This design was run with modified .lib files in place of the original ASAP7 PDK's. Gate delays, capacitances and power were changed (see the excerpt below), so these are not the results of the original ASAP7. The PDK's .lef, .gds and wire RC files are unchanged.

`src/rtl/soc_sram_sp_master_pkg.sv`:
```
// ----------------------------------------------------------------------------
// soc_optimsoc_functions
//   Shared definitions for the single-port SRAM initiator:
//     clog2          - ceiling log2, used for SW/WORD_AW and counter widths
//     rsp_entry_t    - response FIFO entry {err, rdata}
//     RSP_FIFO_DEPTH - response FIFO depth, also the outstanding-request limit
//     state_t        - controller states
// ----------------------------------------------------------------------------
package soc_optimsoc_functions;

    localparam int RSP_FIFO_DEPTH = 3;

    // A package cannot take parameters, so rdata is sized for the widest
    // supported XLEN; narrower instances use the low XLEN bits only.
    localparam int MAX_XLEN = 32;

    typedef struct packed {
        logic                err;
        logic [MAX_XLEN-1:0] rdata;
    } rsp_entry_t;

    typedef enum logic {
        ST_INIT = 1'b0,
        ST_RUN  = 1'b1
    } state_t;

    function automatic int clog2(input int v);
        int r;
        r = 0;
        while ((1 << r) < v) r++;
        return r;
    endfunction

endpackage

```
`src/rtl/soc_sram_sp_master_if.sv`:
```
// ----------------------------------------------------------------------------
// soc_sram_sp_master_if
//   Request/response handshake between a bus adapter / DMA (master modport)
//   and the SRAM initiator (slave modport).
//     req_valid/req_ready  request handshake; req_we, req_addr, req_wdata,
//                          req_sel carry the request
//     rsp_valid/rsp_ready  response handshake; rsp_rdata, rsp_err carry it
// ----------------------------------------------------------------------------
interface soc_sram_sp_master_if #(
    parameter int PLEN = 32,
    parameter int XLEN = 32
);
    localparam int SW = XLEN / 8;

    logic            req_valid;
    logic            req_ready;
    logic            req_we;
    logic [PLEN-1:0] req_addr;
    logic [XLEN-1:0] req_wdata;
    logic [SW-1:0]   req_sel;
    logic            rsp_valid;
    logic            rsp_ready;
    logic [XLEN-1:0] rsp_rdata;
    logic            rsp_err;

    modport master (
        output req_valid, req_we, req_addr, req_wdata, req_sel, rsp_ready,
        input  req_ready, rsp_valid, rsp_rdata, rsp_err
    );

    modport slave (
        input  req_valid, req_we, req_addr, req_wdata, req_sel, rsp_ready,
        output req_ready, rsp_valid, rsp_rdata, rsp_err
    );
endinterface

```
`src/rtl/soc_sram_sp_rsp_fifo.sv`:
```
// ----------------------------------------------------------------------------
// soc_sram_sp_rsp_fifo
//   Small synchronous FIFO holding in-order responses.
//     clk, rst  clock, asynchronous active-high reset (empties the FIFO)
//     push/din  write one entry (caller guarantees not full)
//     pop/dout  dout is the head entry; pop removes it (caller guarantees
//               not empty)
//     count     number of stored entries
// ----------------------------------------------------------------------------
module soc_sram_sp_rsp_fifo
    import soc_optimsoc_functions::*;
#(
    parameter  int DEPTH = RSP_FIFO_DEPTH,
    localparam int CW    = clog2(DEPTH + 1),
    localparam int PW    = clog2(DEPTH)
) (
    input  logic          clk,
    input  logic          rst,
    input  logic          push,
    input  rsp_entry_t    din,
    input  logic          pop,
    output rsp_entry_t    dout,
    output logic [CW-1:0] count
);

    rsp_entry_t    mem [DEPTH];
    logic [PW-1:0] wr_ptr;
    logic [PW-1:0] rd_ptr;

    always_ff @(posedge clk or posedge rst) begin
        if (rst) begin
            wr_ptr <= '0;
            rd_ptr <= '0;
            count  <= '0;
            for (int i = 0; i < DEPTH; i++) mem[i] <= '0;
        end else begin
            if (push) begin
                mem[wr_ptr] <= din;
                wr_ptr      <= (wr_ptr == PW'(DEPTH - 1)) ? '0 : wr_ptr + 1'b1;
            end
            if (pop) begin
                rd_ptr <= (rd_ptr == PW'(DEPTH - 1)) ? '0 : rd_ptr + 1'b1;
            end
            case ({push, pop})
                2'b10:   count <= count + 1'b1;
                2'b01:   count <= count - 1'b1;
                default: count <= count;
            endcase
        end
    end

    assign dout = mem[rd_ptr];

endmodule

```
`src/rtl/soc_sram_sp_master.sv`:
```
// ----------------------------------------------------------------------------
// soc_sram_sp_master
//   Initiator for a single-port SRAM with one-cycle registered read data.
//   Accepts byte-addressed requests, range-checks them against MEM_SIZE_BYTE,
//   issues at most one SRAM access per cycle and returns one in-order
//   response per request through a 3-entry response FIFO.
//
//   Ports:
//     clk, rst          clock, asynchronous active-high reset
//     bus (slave)       request/response handshake
//     init_done         memory usable (controller in RUN)
//     sram_ce/we/oe     SRAM controls
//     sram_waddr        word address
//     sram_din/sel      write data / byte selects
//     sram_dout         SRAM read data, valid the cycle after the access
//
//   Build option SRAM_INIT_CLEAR_EN: after reset the controller sweeps the
//   whole memory writing zeros (one word per cycle) before accepting
//   requests. Without it the controller is in RUN straight out of reset and
//   the memory keeps its preload contents.
// ----------------------------------------------------------------------------
module soc_sram_sp_master
    import soc_optimsoc_functions::*;
#(
    parameter  int PLEN           = 32,
    parameter  int XLEN           = 32,
    // Must be overridden with the real memory size (multiple of SW).
    parameter  int MEM_SIZE_BYTE  = 'h400,
    localparam int SW             = XLEN / 8,
    localparam int LSB            = clog2(SW),
    localparam int WORD_AW        = PLEN - LSB,
    localparam int MEM_SIZE_WORDS = MEM_SIZE_BYTE / SW,
    localparam int CW             = clog2(RSP_FIFO_DEPTH + 1)
) (
    input  logic                clk,
    input  logic                rst,
    soc_sram_sp_master_if.slave bus,
    output logic                init_done,
    output logic                sram_ce,
    output logic                sram_we,
    output logic                sram_oe,
    output logic [WORD_AW-1:0]  sram_waddr,
    output logic [XLEN-1:0]     sram_din,
    output logic [SW-1:0]       sram_sel,
    input  logic [XLEN-1:0]     sram_dout
);

    localparam logic [PLEN:0] MEM_LIMIT = (PLEN + 1)'(MEM_SIZE_BYTE);

    state_t             state;
    logic               sweep;
    logic [WORD_AW-1:0] sweep_addr;

`ifdef SRAM_INIT_CLEAR_EN
    localparam logic [WORD_AW-1:0] LAST_WORD = WORD_AW'(MEM_SIZE_WORDS - 1);

    state_t             state_nxt;
    logic [WORD_AW-1:0] wcnt;
    logic [WORD_AW-1:0] wcnt_nxt;

    always_ff @(posedge clk or posedge rst) begin
        if (rst) begin
            state <= ST_INIT;
            wcnt  <= '0;
        end else begin
            state <= state_nxt;
            wcnt  <= wcnt_nxt;
        end
    end

    always_comb begin
        state_nxt = state;
        wcnt_nxt  = wcnt;
        if (state == ST_INIT) begin
            wcnt_nxt = wcnt + 1'b1;
            if (wcnt == LAST_WORD) state_nxt = ST_RUN;
        end
    end

    // Gated by rst so the SRAM port stays quiet while reset is held.
    assign sweep      = (state == ST_INIT) && !rst;
    assign sweep_addr = wcnt;
`else
    assign state      = ST_RUN;
    assign sweep      = 1'b0;
    assign sweep_addr = '0;
`endif

    // ---------------------------------------------------------------- accept
    logic          req_ready;
    logic          accept;
    logic          in_range;
    logic          infl_vld;
    logic          infl_we;
    logic          infl_err;
    logic [CW-1:0] fifo_cnt;
    rsp_entry_t    push_e;
    rsp_entry_t    head;
    logic          rsp_valid;
    logic          pop;

    // Stored responses plus the one in flight must fit in the FIFO.
    assign req_ready = (state == ST_RUN) &&
                       ((int'(fifo_cnt) + int'(infl_vld)) < RSP_FIFO_DEPTH);
    assign accept    = bus.req_valid && req_ready;
    assign in_range  = {1'b0, bus.req_addr} < MEM_LIMIT;

    assign bus.req_ready = req_ready;
    assign init_done     = (state == ST_RUN);

    // ------------------------------------------------------------- SRAM port
    always_comb begin
        sram_ce    = 1'b0;
        sram_we    = 1'b0;
        sram_oe    = 1'b0;
        sram_waddr = bus.req_addr[PLEN-1:LSB];
        sram_din   = bus.req_wdata;
        sram_sel   = '0;
        if (sweep) begin
            sram_ce    = 1'b1;
            sram_we    = 1'b1;
            sram_waddr = sweep_addr;
            sram_din   = '0;
            sram_sel   = '1;
        end else if (accept && in_range) begin
            sram_ce  = 1'b1;
            sram_we  = bus.req_we;
            sram_oe  = !bus.req_we;
            sram_sel = bus.req_sel;
        end
    end

    // -------------------------------------------------------------- inflight
    // Tags of the access issued last cycle; its read data arrives now.
    always_ff @(posedge clk or posedge rst) begin
        if (rst) begin
            infl_vld <= 1'b0;
            infl_we  <= 1'b0;
            infl_err <= 1'b0;
        end else begin
            infl_vld <= accept;
            if (accept) begin
                infl_we  <= bus.req_we;
                infl_err <= !in_range;
            end
        end
    end

    always_comb begin
        push_e       = '0;
        push_e.err   = infl_err;
        if (!infl_we && !infl_err) push_e.rdata = MAX_XLEN'(sram_dout);
    end

    // -------------------------------------------------------------- response
    assign rsp_valid = (fifo_cnt != '0);
    assign pop       = rsp_valid && bus.rsp_ready;

    soc_sram_sp_rsp_fifo #(.DEPTH(RSP_FIFO_DEPTH)) u_rsp_fifo (
        .clk   (clk),
        .rst   (rst),
        .push  (infl_vld),
        .din   (push_e),
        .pop   (pop),
        .dout  (head),
        .count (fifo_cnt)
    );

    assign bus.rsp_valid = rsp_valid;
    assign bus.rsp_rdata = rsp_valid ? head.rdata[XLEN-1:0] : '0;
    assign bus.rsp_err   = rsp_valid && head.err;

endmodule

```
`src/flat_wrapper.sv`:
```
// flat-port wrapper written by rule: the top's interface ports become plain ports
module soc_sram_sp_master_flat import soc_optimsoc_functions::*;
#(
    parameter  int PLEN           = 32,
    parameter  int XLEN           = 32,
                                                                     
    parameter  int MEM_SIZE_BYTE  = 'h400,
    localparam int SW             = XLEN / 8,
    localparam int LSB            = clog2(SW),
    localparam int WORD_AW        = PLEN - LSB,
    localparam int MEM_SIZE_WORDS = MEM_SIZE_BYTE / SW,
    localparam int CW             = clog2(RSP_FIFO_DEPTH + 1)
)
  (clk, rst, init_done, sram_ce, sram_we, sram_oe, sram_waddr, sram_din, sram_sel, sram_dout, bus_req_valid, bus_req_we, bus_req_addr, bus_req_wdata, bus_req_sel, bus_rsp_ready, bus_req_ready, bus_rsp_valid, bus_rsp_rdata, bus_rsp_err);
  soc_sram_sp_master_if #(.PLEN(PLEN), .XLEN(XLEN)) bus_i ();
  input  logic clk;
  input  logic rst;
  output logic init_done;
  output logic sram_ce;
  output logic sram_we;
  output logic sram_oe;
  output logic [WORD_AW-1:0] sram_waddr;
  output logic [XLEN-1:0] sram_din;
  output logic [SW-1:0] sram_sel;
  input  logic [XLEN-1:0] sram_dout;
  input wire logic [$bits(bus_i.req_valid)-1:0] bus_req_valid;
  input wire logic [$bits(bus_i.req_we)-1:0] bus_req_we;
  input wire logic [$bits(bus_i.req_addr)-1:0] bus_req_addr;
  input wire logic [$bits(bus_i.req_wdata)-1:0] bus_req_wdata;
  input wire logic [$bits(bus_i.req_sel)-1:0] bus_req_sel;
  input wire logic [$bits(bus_i.rsp_ready)-1:0] bus_rsp_ready;
  output wire logic [$bits(bus_i.req_ready)-1:0] bus_req_ready;
  output wire logic [$bits(bus_i.rsp_valid)-1:0] bus_rsp_valid;
  output wire logic [$bits(bus_i.rsp_rdata)-1:0] bus_rsp_rdata;
  output wire logic [$bits(bus_i.rsp_err)-1:0] bus_rsp_err;
  assign bus_i.req_valid = bus_req_valid;
  assign bus_i.req_we = bus_req_we;
  assign bus_i.req_addr = bus_req_addr;
  assign bus_i.req_wdata = bus_req_wdata;
  assign bus_i.req_sel = bus_req_sel;
  assign bus_i.rsp_ready = bus_rsp_ready;
  assign bus_req_ready = bus_i.req_ready;
  assign bus_rsp_valid = bus_i.rsp_valid;
  assign bus_rsp_rdata = bus_i.rsp_rdata;
  assign bus_rsp_err = bus_i.rsp_err;
  soc_sram_sp_master #(.PLEN(PLEN), .XLEN(XLEN), .MEM_SIZE_BYTE(MEM_SIZE_BYTE)) u_core (.clk(clk), .rst(rst), .bus(bus_i), .init_done(init_done), .sram_ce(sram_ce), .sram_we(sram_we), .sram_oe(sram_oe), .sram_waddr(sram_waddr), .sram_din(sram_din), .sram_sel(sram_sel), .sram_dout(sram_dout));
endmodule
```
`config.mk`:
```
export PLATFORM = asap7
export DESIGN_NAME = soc_sram_sp_master_flat
export DESIGN_NICKNAME = d
export VERILOG_FILES = /design/src/rtl/soc_sram_sp_master_pkg.sv /design/src/rtl/soc_sram_sp_master_if.sv /design/src/rtl/soc_sram_sp_rsp_fifo.sv /design/src/rtl/soc_sram_sp_master.sv /design/src/flat_wrapper.sv
export SDC_FILE = /design/constraint.sdc
export NUM_CORES = 1
export LEC_CHECK = 0
export BC_NLDM_LIB_FILES = /design/modified/asap7sc7p5t_AO_RVT_FF_nldm_211120.lib /design/modified/asap7sc7p5t_INVBUF_RVT_FF_nldm_220122.lib /design/modified/asap7sc7p5t_OA_RVT_FF_nldm_211120.lib /design/modified/asap7sc7p5t_SIMPLE_RVT_FF_nldm_211120.lib /design/modified/asap7sc7p5t_SEQ_RVT_FF_nldm_220123.lib
export BUFFER_PORTS_ARGS = -buffer_cell BUFx4_ASAP7_75t_R
export CORE_MARGIN = 1.5
export CORE_UTILIZATION = 35
export CORNER = BC
export CTS_BUF_LIST = BUFx8_ASAP7_75t_R BUFx16f_ASAP7_75t_R
export DETAILED_ROUTE_END_ITERATION = 7
export GPL_ROUTABILITY_DRIVEN = 0
export SYNTH_ARGS = -nofsm -noshare
export SYNTH_HDL_FRONTEND = slang
export SYNTH_SLANG_ARGS = --single-unit
export TNS_END_PERCENT = 100
```
`constraint.sdc`:
```
# times in ps, capacitances in fF
create_clock -name clk -period 233 [get_ports clk]
set_input_delay 0 -clock clk [delete_from_list [all_inputs] [get_ports clk]]
set_output_delay 0 -clock clk [all_outputs]
set_load 1 [all_outputs]
```
`asap7_excerpts/config.mk`:
```
# From asap7/config.mk (excerpt)
# The design's config.mk overrides what is set with ?=.
export DONT_USE_CELLS          = *x1p*_ASAP7* *xp*_ASAP7*
export DONT_USE_CELLS          += SDF* ICG*
export IO_PLACER_H             ?= M4
export IO_PLACER_V             ?= M5
export PLACE_DENSITY ?= 0.60
export MIN_ROUTING_LAYER       ?= M2
export MIN_CLK_ROUTING_LAYER   ?= M4
export MAX_ROUTING_LAYER       ?= M7
```
`asap7_excerpts/tech.lef`:
```
# From asap7/lef/asap7_tech_1x_201209.lef (excerpt)
LAYER M2
  TYPE ROUTING ;
  DIRECTION HORIZONTAL ;
  WIDTH 0.018 ;
  PITCH 0.045 0.036 ;
END M2
LAYER M3
  TYPE ROUTING ;
  DIRECTION VERTICAL ;
  PITCH 0.036 ;
  WIDTH 0.018 ;
END M3
LAYER M4
  TYPE ROUTING ;
  DIRECTION HORIZONTAL ;
  PITCH 0.048 ;
  WIDTH 0.024 ;
END M4
LAYER M5
  TYPE ROUTING ;
  DIRECTION VERTICAL ;
  PITCH 0.048 ;
  WIDTH 0.024 ;
END M5
LAYER M6
  TYPE ROUTING ;
  DIRECTION HORIZONTAL ;
  PITCH 0.064 ;
  WIDTH 0.032 ;
END M6
LAYER M7
  TYPE ROUTING ;
  DIRECTION VERTICAL ;
  PITCH 0.064 ;
  WIDTH 0.032 ;
  TYPE ROUTING ;
  DIRECTION VERTICAL ;
END M7
# From asap7/lef/asap7sc7p5t_28_R_1x_220121a.lef (excerpt)
SITE asap7sc7p5t
  CLASS CORE ;
  SIZE 0.054 BY 0.270 ;
END asap7sc7p5t
```
`asap7_excerpts/setRC.tcl`:
```
# From asap7/setRC.tcl (excerpt)
# Resistance in kohm and capacitance in fF, per um of wire. Final timing uses extracted values instead.
set_layer_rc -layer M2 -resistance 4.62311E-02 -capacitance 1.84542E-01
set_layer_rc -layer M3 -resistance 3.63251E-02 -capacitance 1.53955E-01
set_layer_rc -layer M4 -resistance 2.03083E-02 -capacitance 1.89434E-01
set_layer_rc -layer M5 -resistance 1.93005E-02 -capacitance 1.71593E-01
set_layer_rc -layer M6 -resistance 1.18619E-02 -capacitance 1.76146E-01
set_layer_rc -layer M7 -resistance 1.25311E-02 -capacitance 1.47030E-01
set_wire_rc -signal -resistance 3.23151E-02 -capacitance 1.73323E-01
set_wire_rc -clock -resistance 5.13971E-02 -capacitance 1.44549E-01
```
`asap7_excerpts/modified/cells.lib`:
```
/* Modified .lib (not the original ASAP7 values) */
/* An excerpt, not the whole library; the values are the modified ones that the flow read. Cells:
   for some kinds of gate, the type with the most total area after synthesis of the first run. It
   also covers part of the worst setup path after layout of the first run. Delay tables are given
   for some arcs of that path, cut to the rows and columns near its slews and loads. Where several
   tables fit an arc's edges, the slowest sets its delay; tables that set no delay on this path are
   left out. Further tables are examples, with their first few index points only. Units and nominal
   conditions, the same in each file, are given once. Everything else is left out. */
/* /design/modified/asap7sc7p5t_AO_RVT_FF_nldm_211120.lib (modified) */
library (asap7sc7p5t_AO_RVT_FF_nldm_211120) {
  delay_model : table_lookup;
  capacitive_load_unit (1,ff);
  leakage_power_unit : "1pW";
  time_unit : "1ps";
  voltage_unit : "1V";
  nom_voltage : 0.77;
  lu_table_template (delay_template_7x7_x1) {
    variable_1 : input_net_transition;
    variable_2 : total_output_net_capacitance;
  }
  cell (AOI21x1_ASAP7_75t_R) {
    area : 0.11664;
    leakage_power () {
      value : 107.454;
    }
    pin (Y) {
      direction : output;
      function : "(!A1 * !B) + (!A2 * !B)";
      timing () {
        related_pin : "A1";
        timing_sense : negative_unate;
        timing_type : combinational;
        cell_rise (delay_template_7x7_x1) {
          index_1 ("5, 10, 20");
          index_2 ("0.36, 0.72, 1.44");
          values ( \
            "6.44559, 7.56472, 9.69705", \
            "7.46102, 8.70515, 10.8744", \
            "8.85029, 10.2828, 12.8404" \
          );
        }
      }
    }
    pin (A1) {
      direction : input;
      capacitance : 0.979434;
    }
    pin (A2) {
      direction : input;
      capacitance : 0.860918;
    }
    pin (B) {
      direction : input;
      capacitance : 0.98088;
    }
  }
}
/* /design/modified/asap7sc7p5t_INVBUF_RVT_FF_nldm_220122.lib (modified) */
library (asap7sc7p5t_INVBUF_RVT_FF_nldm_211120) {
  lu_table_template (delay_template_7x7_x1) {
    variable_1 : input_net_transition;
    variable_2 : total_output_net_capacitance;
  }
  cell (BUFx2_ASAP7_75t_R) {
    area : 0.0729;
    leakage_power () {
      value : 150.473;
    }
    pin (Y) {
      direction : output;
      function : "A";
    }
    pin (A) {
      direction : input;
      capacitance : 0.432782;
    }
  }
  cell (BUFx4_ASAP7_75t_R) {
    area : 0.10206;
    pin (Y) {
      direction : output;
      function : "A";
      timing () {
        related_pin : "A";
        timing_sense : positive_unate;
        timing_type : combinational;
        cell_rise (delay_template_7x7_x1) {
          index_1 ("5, 10");
          index_2 ("2.88, 5.76");
          values ( \
            "19.736, 22.67", \
            "21.4422, 24.4465" \
          );
        }
      }
    }
    pin (A) {
      direction : input;
      capacitance : 0.436474;
    }
  }
  cell (BUFx6f_ASAP7_75t_R) {
    area : 0.1458;
    pin (Y) {
      direction : output;
      function : "A";
      timing () {
        related_pin : "A";
        timing_sense : positive_unate;
        timing_type : combinational;
        cell_fall (delay_template_7x7_x1) {
          index_1 ("40, 80");
          index_2 ("23.04, 46.08");
          values ( \
            "33.418, 43.6489", \
            "40.8217, 51.0902" \
          );
        }
      }
    }
    pin (A) {
      direction : input;
      capacitance : 0.99987;
    }
  }
  cell (INVx1_ASAP7_75t_R) {
    area : 0.04374;
    leakage_power () {
      value : 53.8167;
    }
    pin (Y) {
      direction : output;
      function : "!A";
      timing () {
        related_pin : "A";
        timing_sense : negative_unate;
        timing_type : combinational;
        cell_rise (delay_template_7x7_x1) {
          index_1 ("5, 10");
          index_2 ("0.72, 1.44, 2.88");
          values ( \
            "4.7877, 6.60815, 10.1729", \
            "6.15016, 8.15834, 11.707" \
          );
        }
      }
    }
    pin (A) {
      direction : input;
      capacitance : 0.567484;
    }
  }
}
/* /design/modified/asap7sc7p5t_OA_RVT_FF_nldm_211120.lib (modified) */
library (asap7sc7p5t_OA_RVT_FF_nldm_211120) {
  lu_table_template (delay_template_7x7_x1) {
    variable_1 : input_net_transition;
    variable_2 : total_output_net_capacitance;
  }
  power_lut_template (power_template_7x7_x1) {
    variable_1 : input_transition_time;
    variable_2 : total_output_net_capacitance;
  }
  cell (OA211x2_ASAP7_75t_R) {
    area : 0.11664;
    pin (Y) {
      direction : output;
      function : "(A1 * B * C) + (A2 * B * C)";
      timing () {
        related_pin : "B";
        timing_sense : positive_unate;
        timing_type : combinational;
        when : "(A1 * !A2 * C)";
        cell_rise (delay_template_7x7_x1) {
          index_1 ("5, 10, 20, 40");
          index_2 ("1.44, 2.88");
          values ( \
            "12.5907, 14.4012", \
            "13.233, 15.0428", \
            "14.5781, 16.3883", \
            "16.6827, 18.5083" \
          );
        }
      }
    }
    pin (A1) {
      direction : input;
      capacitance : 0.579048;
    }
    pin (A2) {
      direction : input;
      capacitance : 0.610348;
    }
    pin (B) {
      direction : input;
      capacitance : 0.467608;
    }
    pin (C) {
      direction : input;
      capacitance : 0.478569;
    }
  }
  cell (OA21x2_ASAP7_75t_R) {
    area : 0.10206;
    pin (Y) {
      direction : output;
      function : "(A1 * B) + (A2 * B)";
      timing () {
        related_pin : "A1";
        timing_sense : positive_unate;
        timing_type : combinational;
        cell_rise (delay_template_7x7_x1) {
          index_1 ("5, 10, 20");
          index_2 ("1.44, 2.88");
          values ( \
            "9.94146, 11.55", \
            "10.8704, 12.4793", \
            "12.6514, 14.2437" \
          );
        }
      }
    }
    pin (A1) {
      direction : input;
      capacitance : 0.661642;
    }
    pin (A2) {
      direction : input;
      capacitance : 0.693884;
    }
    pin (B) {
      direction : input;
      capacitance : 0.680863;
    }
  }
  cell (OAI21x1_ASAP7_75t_R) {
    area : 0.11664;
    leakage_power () {
      value : 216.116;
    }
    pin (Y) {
      direction : output;
      function : "(!A1 * !A2) + (!B)";
      internal_power () {
        related_pin : "B";
        when : "(!A1 * A2)";
        rise_power (power_template_7x7_x1) {
          index_1 ("5, 10");
          index_2 ("0.72, 1.44, 2.88");
          values ( \
            "0.363148, 0.37017, 0.379936", \
            "0.354735, 0.358973, 0.367925" \
          );
        }
      }
    }
    pin (A1) {
      direction : input;
      capacitance : 1.32595;
    }
    pin (A2) {
      direction : input;
      capacitance : 1.15444;
    }
    pin (B) {
      direction : input;
      capacitance : 1.47541;
    }
  }
}
/* /design/modified/asap7sc7p5t_SIMPLE_RVT_FF_nldm_211120.lib (modified) */
library (asap7sc7p5t_SIMPLE_RVT_FF_nldm_250407) {
  lu_table_template (delay_template_7x7) {
    variable_1 : input_net_transition;
    variable_2 : total_output_net_capacitance;
  }
  power_lut_template (power_template_7x7) {
    variable_1 : input_transition_time;
    variable_2 : total_output_net_capacitance;
  }
  cell (AND3x1_ASAP7_75t_R) {
    area : 0.08748;
    cell_leakage_power : 118.647;
    leakage_power () {
      value : 118.647;
    }
    pin (Y) {
      direction : output;
      function : "(A * B * C)";
      timing () {
        related_pin : "A";
        timing_sense : positive_unate;
        timing_type : combinational;
        cell_rise (delay_template_7x7) {
          index_1 ("5, 10");
          index_2 ("0.72, 1.44, 2.88");
          values ( \
            "13.1482, 15.2851, 18.934", \
            "14.1964, 16.3214, 19.9647" \
          );
        }
      }
    }
    pin (A) {
      direction : input;
      capacitance : 0.692521;
    }
    pin (B) {
      direction : input;
      capacitance : 0.649194;
    }
    pin (C) {
      direction : input;
      capacitance : 0.684142;
    }
  }
  cell (NAND2x1_ASAP7_75t_R) {
    area : 0.08748;
    pin (Y) {
      direction : output;
      function : "(!A) + (!B)";
      timing () {
        related_pin : "B";
        timing_sense : negative_unate;
        timing_type : combinational;
        cell_rise (delay_template_7x7) {
          index_1 ("40, 80, 160");
          index_2 ("0.72, 1.44");
          values ( \
            "13.463, 17.1599", \
            "18.4321, 23.2999", \
            "26.1112, 32.374" \
          );
        }
      }
    }
    pin (A) {
      direction : input;
      capacitance : 1.02503;
    }
    pin (B) {
      direction : input;
      capacitance : 1.02652;
    }
  }
  cell (NAND3x1_ASAP7_75t_R) {
    area : 0.16038;
    cell_leakage_power : 160.47;
    leakage_power () {
      value : 160.47;
    }
    pin (Y) {
      direction : output;
      function : "(!A) + (!B) + (!C)";
    }
    pin (A) {
      direction : input;
      capacitance : 1.34965;
    }
    pin (B) {
      direction : input;
      capacitance : 1.31286;
    }
    pin (C) {
      direction : input;
      capacitance : 1.26674;
    }
  }
  cell (NOR2x1_ASAP7_75t_R) {
    area : 0.08748;
    cell_leakage_power : 68.3506;
    leakage_power () {
      value : 68.3506;
    }
    pin (Y) {
      direction : output;
      function : "(!A * !B)";
      timing () {
        related_pin : "A";
        timing_sense : negative_unate;
        timing_type : combinational;
        cell_rise (delay_template_7x7) {
          index_1 ("5, 10, 20");
          index_2 ("0.72, 1.44, 2.88");
          values ( \
            "7.34494, 9.38989, 13.3896", \
            "8.66425, 10.7745, 14.7941", \
            "10.3639, 12.8799, 17.3464" \
          );
        }
      }
    }
    pin (A) {
      direction : input;
      capacitance : 0.81708;
    }
    pin (B) {
      direction : input;
      capacitance : 0.828143;
    }
  }
  cell (OR4x1_ASAP7_75t_R) {
    area : 0.10206;
    cell_leakage_power : 136.58;
    leakage_power () {
      value : 136.58;
    }
    pin (Y) {
      direction : output;
      function : "(A) + (B) + (C) + (D)";
      timing () {
        related_pin : "A";
        timing_sense : positive_unate;
        timing_type : combinational;
        cell_rise (delay_template_7x7) {
          index_1 ("5, 10, 20");
          index_2 ("0.72, 1.44, 2.88");
          values ( \
            "9.76703, 11.7837, 15.5657", \
            "11.1626, 13.1816, 16.9747", \
            "13.0863, 15.1456, 18.971" \
          );
        }
      }
      internal_power () {
        related_pin : "D";
        rise_power (power_template_7x7) {
          index_1 ("5, 10");
          index_2 ("0.72, 1.44");
          values ( \
            "0.306042, 0.316007", \
            "0.303391, 0.313521" \
          );
        }
      }
    }
    pin (A) {
      direction : input;
      capacitance : 0.512405;
    }
    pin (B) {
      direction : input;
      capacitance : 0.478643;
    }
    pin (C) {
      direction : input;
      capacitance : 0.477621;
    }
    pin (D) {
      direction : input;
      capacitance : 0.491746;
    }
  }
  cell (TIEHIx1_ASAP7_75t_R) {
    area : 0.04374;
    cell_leakage_power : 1.49618;
    leakage_power () {
      value : 1.49618;
    }
    pin (H) {
      direction : output;
      function : "1";
    }
  }
  cell (XNOR2x2_ASAP7_75t_R) {
    area : 0.16038;
    cell_leakage_power : 430.678;
    leakage_power () {
      value : 430.678;
    }
    pin (Y) {
      direction : output;
      function : "(A * B) + (!A * !B)";
      timing () {
        related_pin : "A";
        timing_sense : non_unate;
        timing_type : combinational;
        cell_rise (delay_template_7x7) {
          index_1 ("5, 10");
          index_2 ("1.44, 2.88, 5.76");
          values ( \
            "13.0632, 14.4917, 17.0563", \
            "13.7911, 15.223, 17.785" \
          );
        }
      }
    }
    pin (A) {
      direction : input;
      capacitance : 1.12553;
    }
    pin (B) {
      direction : input;
      capacitance : 1.05491;
    }
  }
}
/* /design/modified/asap7sc7p5t_SEQ_RVT_FF_nldm_220123.lib (modified) */
library (asap7sc7p5t_SEQ_RVT_FF_nldm_220123) {
  lu_table_template (delay_template_7x7) {
    variable_1 : input_net_transition;
    variable_2 : total_output_net_capacitance;
  }
  power_lut_template (passive_power_template_7x1) {
    variable_1 : input_transition_time;
  }
  cell (DFFASRHQNx1_ASAP7_75t_R) {
    area : 0.37908;
    leakage_power () {
      value : 417.569;
    }
    pin (QN) {
      direction : output;
      function : "IQN";
      timing () {
        related_pin : "CLK";
        timing_sense : non_unate;
        timing_type : rising_edge;
        cell_fall (delay_template_7x7) {
          index_1 ("10, 20");
          index_2 ("5.76, 11.52, 23.04");
          values ( \
            "38.8097, 49.2183, 67.7832", \
            "40.6891, 51.0959, 69.6572" \
          );
        }
      }
    }
    pin (CLK) {
      direction : input;
      capacitance : 0.432711;
      internal_power () {
        when : "(!D * !RESETN * !SETN * !QN)";
        rise_power (passive_power_template_7x1) {
          index_1 ("5, 10, 20");
          values ( \
            "0.24753, 0.243948, 0.240479" \
          );
        }
      }
    }
    pin (D) {
      direction : input;
      capacitance : 0.536149;
    }
    pin (RESETN) {
      direction : input;
      capacitance : 0.690502;
    }
    pin (SETN) {
      direction : input;
      capacitance : 1.00144;
    }
    ff (IQN,IQNN) {
      clear : "!SETN";
      clocked_on : "CLK";
      next_state : "!D";
      preset : "!RESETN";
    }
  }
}
```
# results with the modified .lib
[Use of the excerpt's cells after synthesis of the first run]
Instances and area
  DFFASRHQNx1: count 108, area 40.941 um^2
  OAI21x1: count 97, area 11.314 um^2
  OR4x1: count 73, area 7.450 um^2
  BUFx2: count 97, area 7.071 um^2
  NAND3x1: count 32, area 5.132 um^2
  OA211x2: count 34, area 3.966 um^2
  OA21x2: count 37, area 3.776 um^2
  BUFx6f: count 25, area 3.645 um^2
  AND3x1: count 36, area 3.149 um^2
  INVx1: count 71, area 3.106 um^2
  NAND2x1: count 35, area 3.062 um^2
  AOI21x1: count 4, area 0.467 um^2
  NOR2x1: count 3, area 0.262 um^2
  XNOR2x2: count 1, area 0.160 um^2
  TIEHIx1: count 1, area 0.044 um^2
  types not in the excerpt (14): count 73, area 6.926 um^2
  all cells: count 727, area 100.471 um^2

[Worst setup path after layout of the first run, arc by arc]
Loads are pin plus wire capacitance. Wire resistance can move a delay away from a plain table lookup.
Launch
  path type: register -> output
  clock arrival at the launching flip-flop: 44.7 ps
Arcs
  DFFASRHQNx1: timing arc CLK->QN, edges rise->fall, input wire delay 0.0 ps, input slew 15.2 ps, fanout 18, load 17.53 fF, cell delay 56.9 ps, arrival at the output 101.6 ps
  BUFx6f: timing arc A->Y, edges fall->fall, input wire delay 1.9 ps, input slew 70.9 ps, fanout 32, load 29.66 fF, cell delay 34.8 ps, arrival at the output 138.3 ps
  NAND2x1: timing arc B->Y, edges fall->rise, input wire delay 17.0 ps, input slew 63.0 ps, fanout 1, load 0.50 fF, cell delay 15.0 ps, arrival at the output 170.2 ps
  OA211x2: timing arc B->Y, edges rise->rise, input wire delay 0.0 ps, input slew 16.2 ps, fanout 1, load 0.70 fF, cell delay 13.1 ps, arrival at the output 183.4 ps
  OA21x2: timing arc A1->Y, edges rise->rise, input wire delay 0.1 ps, input slew 5.8 ps, fanout 1, load 0.92 fF, cell delay 9.5 ps, arrival at the output 192.9 ps
  BUFx4: timing arc A->Y, edges rise->rise, input wire delay 0.1 ps, input slew 5.2 ps, fanout 1, load 1.25 fF, cell delay 18.1 ps, arrival at the output 211.2 ps
End of the path
  arrival time: 211.3 ps
  data required time: 233.0 ps
  path slack: 21.7 ps

# results with the modified .lib
==> results.yml, run 1 <==
synth:
  synthCells: 727
  yosysSeqAreaShare_pct: 40.7
  yosys.area_share.adder_pct: 0
  synth_cell_type_count: 29
  synth_xor_area_share_pct: 0.319
  yosysTopAreaCellShare_pct: 40.7
  syn_avg_cell_area_um2: 0.138
  yosys.area_share.simple_pct: 23.3
  synth_area_leaders: "DFFASRHQNx1 41%, OAI21x1 11%, OR4x1 7.4%, BUFx2 7.0%, NAND3x1 5.1%"
  synth_largest_area_cell: "DFFASRHQNx1"
  synth_comb_area_leader: "simple AND/OR/NAND/NOR gates"
  yosys-top-cells-count: "108 x DFFASRHQNx1, 97 x BUFx2, 97 x OAI21x1"
  ys_seq_elements: 108
  synth_compound_area_share_pct: 20.1
  synthMostInstantiatedCell: "DFFASRHQNx1"
  syn-cell-area_um2: 100
  synth_flop_cell: "DFFASRHQNx1"
  yosysWarnings: 1
  synthArstFlopShare_pct: 100
clock_tree:
  cts_setup_buffers: 0
  cts_made_buffers: 9
  clock_sinks: 108
  post_cts_resized: 0
  insertion_delay_ps: 46
  htreeDepth: 3
  cts.reportedPaths.clkPinSlew_ps: 15
  tritoncts: "done"
  hold_buffers: 41
  clock_tree.buffer_depth: 2
  root_buffer: "BUFx8"
drt:
  antenna_left: 0
  wl_mm: 2.38
  num_vias: 7294
  routed_via_density: 7.06
  dr.pass1.iters: 4
  drc_errors: 0
  wl_per_cell_um: 2.30
  drt_iter0_markers: 127
floorplanning:
  die_height_um: 19.9
  start_util_pct: 35.5
  die_x_um: 19.9
  coreArea_um2: 283
  ios: 210
  die_area_um2: 398
  rows: 62
critical_path:
  startpoint_type: "register"
  critPathMaxFanout: 32
  crit_path_end_kind: "output pin"
  r2r_cells: 3
  r2r-end: "u_core.u_rsp_fifo.mem[44]"
  r2r-start: "u_core.infl_vld"
  critPathArrivalTime_ps: 211
  rrSetupSlack_ps: 29
  criticalPathCategory: "register to output pin"
  cp.required_ps: 233
run:
  drv_cap: 0
sta:
  rsz0062_at_grt: "false"
  finalCritPeriodShare_pct: 90.7
  fmax_mhz: 4730
  timing.final.max_slew_violations: 0
  skew_ps: 3.20
  hold_viol_final: 0
  fin_crit_ps: 211
  tightest_slew_ps: 164
  finalSetupTns_ps: 0
  setup_viol: 0
  holdWs_ps: 0.0207
  max_slew_margin_pct: 48.7
layout:
  nets: 1009
  n_antenna_cell: 0
  final_util_pct: 41.6
  fill_cells: 1418
  drive_gt1_share_pct: 32.5
  area_delta_synth_final_pct: 17.2
global_route:
  grt_pass1_wl_mm: 3.66
  grt_overflow: 0
  grt_max_degree: 64
  track_usage_pct: 7.32
  grt_pass1_vias: 6580
min_path:
  hp-class: "primary input to output pin"
  min_to: "sram_din[4]"
  hold_depth: 0
  holdCritStartpoint: "bus_req_wdata[4]"
power_and_ir_drop:
  powerDensity_nw_per_um2: 20400
  peakVddDrop_mv: 8.49
  leakage_nw: 115
place:
  portBuffers: 126
  place_hpwl_mm: 1.65
run_status:
  status: "finished, final reports clean"
-- worst max-delay path, stage by stage (launching register included) --
cell and delay (ps):
DFFASRHQNx1 57, BUFx6f 35, NAND2x1 15, OA211x2 13, OA21x2 9, BUFx4 18
-- sequential cells by signal, summed over array words and instances, names as in the netlist --
| register | count |
|---|---|
| u_core.infl_we | 1 |
| u_core.infl_err | 1 |
| u_core.u_rsp_fifo.wr_ptr | 2 |
| u_core.infl_vld | 1 |
| u_core.u_rsp_fifo.count | 2 |
| u_core.u_rsp_fifo.mem | 99 |
| u_core.u_rsp_fifo.rd_ptr | 2 |
-- per-layer routing --
metal,share of wire (%),wire length (µm),global-route usage [%]
M4,11,265,3.17
M7,0,0,0
M3,47,1120,14.0
M2,38,906,16.7
M6,0.042,1,0.158
M5,3.7,89,1.98
-- cell usage in the layout (no fill, tap or decap) --
cell / count
OA31x2: 1
NOR2x1: 3
AND5x1: 6
INVx1: 71
NAND3x1: 32
BUFx8: 12
AOI21x1: 4
AND3x1: 36
TIEHIx1: 109
NAND2x2: 1
OA211x2: 34
OA21x2: 37
BUFx3: 21
XOR2x2: 1
NAND2x1: 35
BUFx2: 41
INVx3: 4
DFFASRHQNx1: 108
OAI21x1: 97
INVx4: 2
BUFx4: 126
BUFx6f: 7
OR2x2: 3
OR4x1: 73
OR3x1: 32
AND4x1: 3
INVx2: 3
AO21x1: 5
XNOR2x2: 1
AND2x4: 1
-- layout make-up --
class	instances	area, µm²	area share, %
inverters	76	3.47	2.95
tie cells	109	4.77	4.05
clock inverters	4	0.277	0.235
repair buffers	195	18.7	15.9
flip-flops and latches	108	40.9	34.8
multi-input cells	405	43.9	37.3
well taps	124	3.62	3.07
clock buffers	12	2.10	1.78
-- metrics by stage --
| step | power [mW] | worst slack [ps] | instance area [µm²] | cells |
|---|---|---|---|---|
| after floorplan | 1.78 | 67.5 | 105 | 835 |
| after global placement | 2.05 | 58.9 | 112 | 976 |
| after detailed placement | 2.05 | 58.1 | 112 | 976 |
| after CTS | 2.43 | 28.5 | 118 | 1033 |
| after global routing | 2.52 | 16.2 | 118 | 1033 |
| final | 2.41 | 21.7 | 118 | 1033 |
-- worst max-delay path by stage --
stage	slack, ps	end	cells past startpoint	start
after floorplan	67	u_core.infl_err	1	rst
after global placement	59	u_core.u_rsp_fifo.mem[9]	3	u_core.infl_vld
after detailed placement	58	u_core.u_rsp_fifo.mem[44]	3	u_core.infl_vld
after CTS	28	bus_rsp_rdata[27]	5	u_core.u_rsp_fifo.rd_ptr[0]
after global routing	16	bus_rsp_rdata[19]	5	u_core.u_rsp_fifo.rd_ptr[0]
final	22	bus_rsp_rdata[19]	5	u_core.u_rsp_fifo.rd_ptr[0]
-- report_power, final --
part           internal, mW  switching [mW]
combinational         0.526           0.839
clock                 0.156           0.211
sequential            0.497           0.180
-- kinds of logic (layout without fill, tap and decap cells) --
logic type             after synthesis  in the layout
flip-flops                         108            108
AND/OR/NAND/NOR                    225            225
buffers and inverters              213            287
XOR/XNOR                             2              2
other                                1            109
AO/OA/AOI/OAI                      178            178
(Power assumes the default switching activity.)
==> run 2: changes to the inputs <==
==> constraint.sdc (replaced) <==
# times in ps, capacitances in fF
create_clock -name clk -period 220 [get_ports clk]
set_input_delay 0 -clock clk [delete_from_list [all_inputs] [get_ports clk]]
set_output_delay 0 -clock clk [all_outputs]
set_load 1 [all_outputs]
# results with the modified .lib
==> run 2 against run 1 <==
Effect of this change: count of clock-buffer cells in the layout fell by 1; design area rose by 0.36%; final cell count about the same; clock skew down 0.15 ps; total power increased by 7.3%; largest cell class unchanged.
==> results.yml, run 2 (synthesized netlist as in run 1, its figures left out) <==
sta:
  tightest_slew_ps: 127
  skew_ps: 3.04
  rsz0062_at_grt: "false"
  finalCritPeriodShare_pct: 89.4
  hold_viol_final: 0
  fin_crit_ps: 197
  timing.final.max_slew_violations: 0
  finalSetupTns_ps: 0
  setup_viol: 0
  fmax_mhz: 5080
  max_slew_margin_pct: 60.2
layout:
  area_delta_synth_final_pct: 17.7
  n_antenna_cell: 0
  largest_reg_flops: 99
  drive_gt1_share_pct: 32.5
  top_register: "u_core.u_rsp_fifo.mem"
  final_cell_mix: "126 x BUFx4, 109 x TIEHIx1, 108 x DFFASRHQNx1"
  nets: 1008
  final_common_cell: "BUFx4"
min_path:
  holdCritStartpoint: "bus_req_wdata[4]"
  min_to: "sram_din[4]"
  hp-class: "primary input to output pin"
  hold_depth: 0
power_and_ir_drop:
  peakVddDrop_mv: 9.78
  finalPower_mw: 2.58
  combPwrFrac_pct: 57.4
  switching_share_pct: 51.6
  pwr-share-seq_pct: 26.9
  cellInternalPower_mw: 1.25
  leakage_nw: 116
  powerDensity_nw_per_um2: 21900
  p_sw_mw: 1.33
  clockPowerShare_pct: 15.7
clock_tree:
  clock_sinks: 108
  htreeDepth: 3
  root_buffer: "BUFx8"
  post_cts_resized: 0
  insertion_delay_ps: 46
  clock_tree.buffer_depth: 2
  tritoncts: "done"
  cts.reportedPaths.clkPinSlew_ps: 16
  hold_buffers: 41
  cts_setup_buffers: 0
  cts_made_buffers: 9
critical_path:
  cpPeakStageDelay_ps: 62
  r2r_cells: 3
  startpoint_type: "register"
  crit_chain: "NAND2x2 -> BUFx4"
  crit_path_end_kind: "output pin"
  rrSetupSlack_ps: 55
  cpMaxStageDelayCell: "NAND2x2"
  r2r-start: "u_core.u_rsp_fifo.wr_ptr[1]"
  critPathMaxFanout: 37
  crit_family: "simple AND/OR/NAND/NOR gates"
  criticalPathCategory: "register to output pin"
  critPathArrivalTime_ps: 197
  cp.required_ps: 220
  cp_num_buf_inv: 1
  r2r-end: "u_core.u_rsp_fifo.mem[93]"
floorplanning:
  ios: 210
  die_height_um: 19.9
  coreArea_um2: 283
  die_x_um: 19.9
  die_area_um2: 398
  start_util_pct: 35.5
  rows: 62
run_status:
  status: "finished, final reports clean"
drt:
  wl_m4_um: 278
  drt_iter0_markers: 167
  num_vias: 7341
  wl_per_cell_um: 2.35
  dr.pass1.iters: 4
  drc_errors: 0
  routed_via_density: 7.11
  antenna_left: 0
  wl_mm: 2.43
  wl_m2_um: 918
  wl_m3_mm: 1.15
  top_layer: "M6"
run:
  drv_cap: 0
global_route:
  grt_max_degree: 83
  track_usage_pct: 7.49
  grt_overflow: 0
  grt_pass1_vias: 6696
  grt_pass1_wl_mm: 3.74
place:
  portBuffers: 126
  place_hpwl_mm: 1.63
## run 2: cell count changes in the layout (fill, tap and decap cells not counted)
cell          before  now
INVx3              4    2
BUFx8             12   11
INVx5              0    2
INVx6              0    1
BUFx6f             7   11
BUFx3             21   16
INVx1             71   70
CKINVDCx5p33       0    1
## run 2: layer usage
layer / GRT usage (%) / vias to the layer above
M7: 0 / -
M6: 0.158 / 0
M5: 1.77 / 20
M4: 2.97 / 112
M3: 14.6 / 449
M2: 17.3 / 4064
M1: - / 2696
## run 2: per-stage QoR
step	cell area [µm²]	worst slack, ps	utilization, %	hold WS [ps]	std cells
2_1_floorplan	105	54.5	-	4.37	835
3_3_place_gp	113	62.2	39.8	0.0207	975
3_5_place_dp	113	60.5	39.8	0.0207	975
4_1_cts	118	21.2	41.8	0.0163	1032
5_1_grt	118	14.2	41.8	0.0235	1032
6_report	118	23.3	41.8	0.0207	1032
## run 2: power by group through the flow
| stage | clock network (mW) | registers, mW | logic [mW] |
|---|---|---|---|
| after floorplan | 0 | 0.626 | 1.26 |
| after global placement | 0 | 0.704 | 1.48 |
| after detailed placement | 0 | 0.707 | 1.48 |
| after CTS | 0.408 | 0.696 | 1.50 |
| after global routing | 0.430 | 0.708 | 1.57 |
| final | 0.405 | 0.696 | 1.48 |
## run 2: final cells by class
class,count,area [µm²]
Clock buffer,11,1.92
Tie cell,109,4.77
Sequential cell,108,40.9
Fill cell,1470,165
Timing Repair Buffer,194,18.9
Multi-Input combinational cell,405,43.9
Inverter,76,3.47
Clock inverter,5,0.729
Tap cell,124,3.62
## run 2: worst max-delay path by stage
stage	start	endpoint	slack, ps	depth (start not counted)
floorplan	rst	u_core.infl_err	54	1
finish	u_core.u_rsp_fifo.count[0]	bus_rsp_valid	23	2
CTS	u_core.u_rsp_fifo.count[0]	bus_rsp_valid	21	2
detailed placement	u_core.u_rsp_fifo.wr_ptr[1]	u_core.u_rsp_fifo.mem[80]	60	3
global placement	u_core.u_rsp_fifo.wr_ptr[1]	u_core.u_rsp_fifo.mem[87]	62	3
global route	u_core.u_rsp_fifo.count[0]	bus_rsp_valid	14	2
==> run 3: changes to the inputs <==
--- a/config.mk
+++ b/config.mk
@@ -13,6 +13,7 @@
 export CTS_BUF_LIST = BUFx8_ASAP7_75t_R BUFx16f_ASAP7_75t_R
 export DETAILED_ROUTE_END_ITERATION = 7
 export GPL_ROUTABILITY_DRIVEN = 0
+export REMOVE_ABC_BUFFERS = 1
 export SYNTH_ARGS = -nofsm -noshare
 export SYNTH_HDL_FRONTEND = slang
 export SYNTH_SLANG_ARGS = --single-unit
# results with the modified .lib
==> run 3 against run 2 <==
Effect of this change: critical path depth increased by 3; final cell count grew 0.29%; flip-flop and latch count unchanged; critical path type unchanged; register-to-register slack lost 17 ps; critical endpoint is now bus_rsp_rdata[2].
==> results.yml, run 3 (synthesized netlist as in run 1, its figures left out) <==
run_status:
  status: "finished, final reports clean"
clock_tree:
  cts.reportedPaths.clkPinSlew_ps: 14
  cts_made_buffers: 9
  clock_tree.buffer_depth: 2
  clock_sinks: 108
  insertion_delay_ps: 45
  htreeDepth: 3
  tritoncts: "done"
  cts_setup_buffers: 0
  root_buffer: "BUFx8"
sta:
  rsz0062_at_grt: "false"
  tightest_slew_ps: 172
  timing.final.max_slew_violations: 0
  setup_viol: 0
  fin_crit_ps: 206
  fin_ws_ps: 13.6
  skew_ps: 2.77
  hold_viol_final: 0
  max_slew_margin_pct: 46.1
  fmax_mhz: 4840
  finalCritPeriodShare_pct: 93.8
global_route:
  grt_pass1_vias: 6888
  grt_max_degree: 70
  grt_overflow: 0
  grt_pass1_wl_mm: 3.91
  track_usage_pct: 7.80
critical_path:
  startpoint_type: "register"
  crit_path_end_kind: "output pin"
  critPathArrivalTime_ps: 206
  cp.required_ps: 220
  critPathMaxFanout: 21
  criticalPathCategory: "register to output pin"
drt:
  wl_mm: 2.57
  antenna_left: 0
  num_vias: 7411
  dr.pass1.iters: 4
  drt_iter0_markers: 174
  drc_errors: 0
  wl_per_cell_um: 2.48
  routed_via_density: 7.16
power_and_ir_drop:
  powerDensity_nw_per_um2: 21500
  switching_share_pct: 51.7
  clockPowerShare_pct: 14.1
  pwr-share-seq_pct: 27.6
  cellInternalPower_mw: 1.22
  combPwrFrac_pct: 58.3
  finalPower_mw: 2.53
  p_sw_mw: 1.31
  peakVddDrop_mv: 10.9
  leakage_nw: 115
layout:
  drive_gt1_share_pct: 32.6
  final_cell_count_no_fill: 1035
  top_register: "u_core.u_rsp_fifo.mem"
  final_common_cell: "BUFx4"
  n_antenna_cell: 0
  register_area_um2: 40.9
  area_delta_synth_final_pct: 17.2
  largest_reg_flops: 99
  multiInputGateArea_um2: 43.9
  final_cell_mix: "126 x BUFx4, 109 x TIEHIx1, 108 x DFFASRHQNx1"
  fill_cells: 1450
  nets: 1012
place:
  dp.cells: 978
  preCtsSetupSlack_ps: 62.7
  place_hpwl_mm: 1.80
  portBuffers: 126
run:
  drv_cap: 0
floorplanning:
  coreArea_um2: 283
  start_util_pct: 35.5
  die_height_um: 19.9
  die_area_um2: 398
  rows: 62
  die_x_um: 19.9
  ios: 210
min_path:
  hp-class: "primary input to output pin"
run 3: cell types whose count changed in the layout (fill, tap and decap cells not counted), sizes merged:
| cell | previous run | this run |
|---|---|---|
| CKINVDC | 1 | 0 |
| BUF | 205 | 207 |
| INV | 80 | 82 |
run 3: final timing paths:
kind,start,endpoint,slack (ps),depth (start not counted)
max,u_core.u_rsp_fifo.rd_ptr[0],bus_rsp_rdata[2],14,5
min,bus_req_addr[6],sram_waddr[4],0.03,0
max reg2reg,u_core.infl_vld,u_core.u_rsp_fifo.mem[60],38,3
min reg2reg,u_core.u_rsp_fifo.mem[33],u_core.u_rsp_fifo.mem[33],24,1
max in group asynchronous,rst,u_core.u_rsp_fifo.mem[83],139,5
min in group asynchronous,rst,u_core.u_rsp_fifo.mem[24],10,4
run 3: area by class of cell:
type	instances	share of cell area, %
clock buffer	9	1.34
clock inverter	6	0.334
inverter	76	2.95
multi-input combinational	405	37.3
sequential	108	34.8
tap	124	3.07
tie	109	4.05
timing repair buffer	198	16.2
run 3: per-stage QoR:
step,setup TNS (ps),util [%],cell area (µm²),hold WS (ps)
floorplan,-3708,-,93.1,0
detailed placement,0,39.8,113,0.0328
global route,0,41.6,118,0.0328
global placement,0,39.8,113,0.0328
finish,0,41.6,118,0.0263
CTS,0,41.6,118,0.0328
run 3: what timing repair did:
| item | in CTS | in global routing |
|---|---|---|
| gates resized for setup | 0 | 0 |
| hold endpoints to repair | 129 | 0 |
| hold buffers | 42 | 0 |
run 3: power groups by stage:
stage	Combinational [mW]	Clock [mW]	Sequential (mW)
2_1_floorplan	0.826	0	0.880
3_3_place_gp	1.47	0	0.707
3_5_place_dp	1.47	0	0.710
4_1_cts	1.49	0.360	0.700
5_1_grt	1.56	0.381	0.712
6_report	1.48	0.356	0.699
run 3: critical path: stages (launching register included):
cell,delay [ps]
DFFASRHQNx1,57
BUFx3,41
NAND2x1,9
OA211x2,17
OA21x2,10
BUFx4,19
run 3: per-layer routing:
metal  global-route usage (%)  routed length [µm]  vias to the layer above
M2                       17.7                 983                     4103
M7                          0                   0                        -
M1                          -                   -                     2703
M6                       1.89                  66                        4
M5                       1.07                  82                       50
M3                       14.3                1120                      434
M4                       4.16                 315                      117
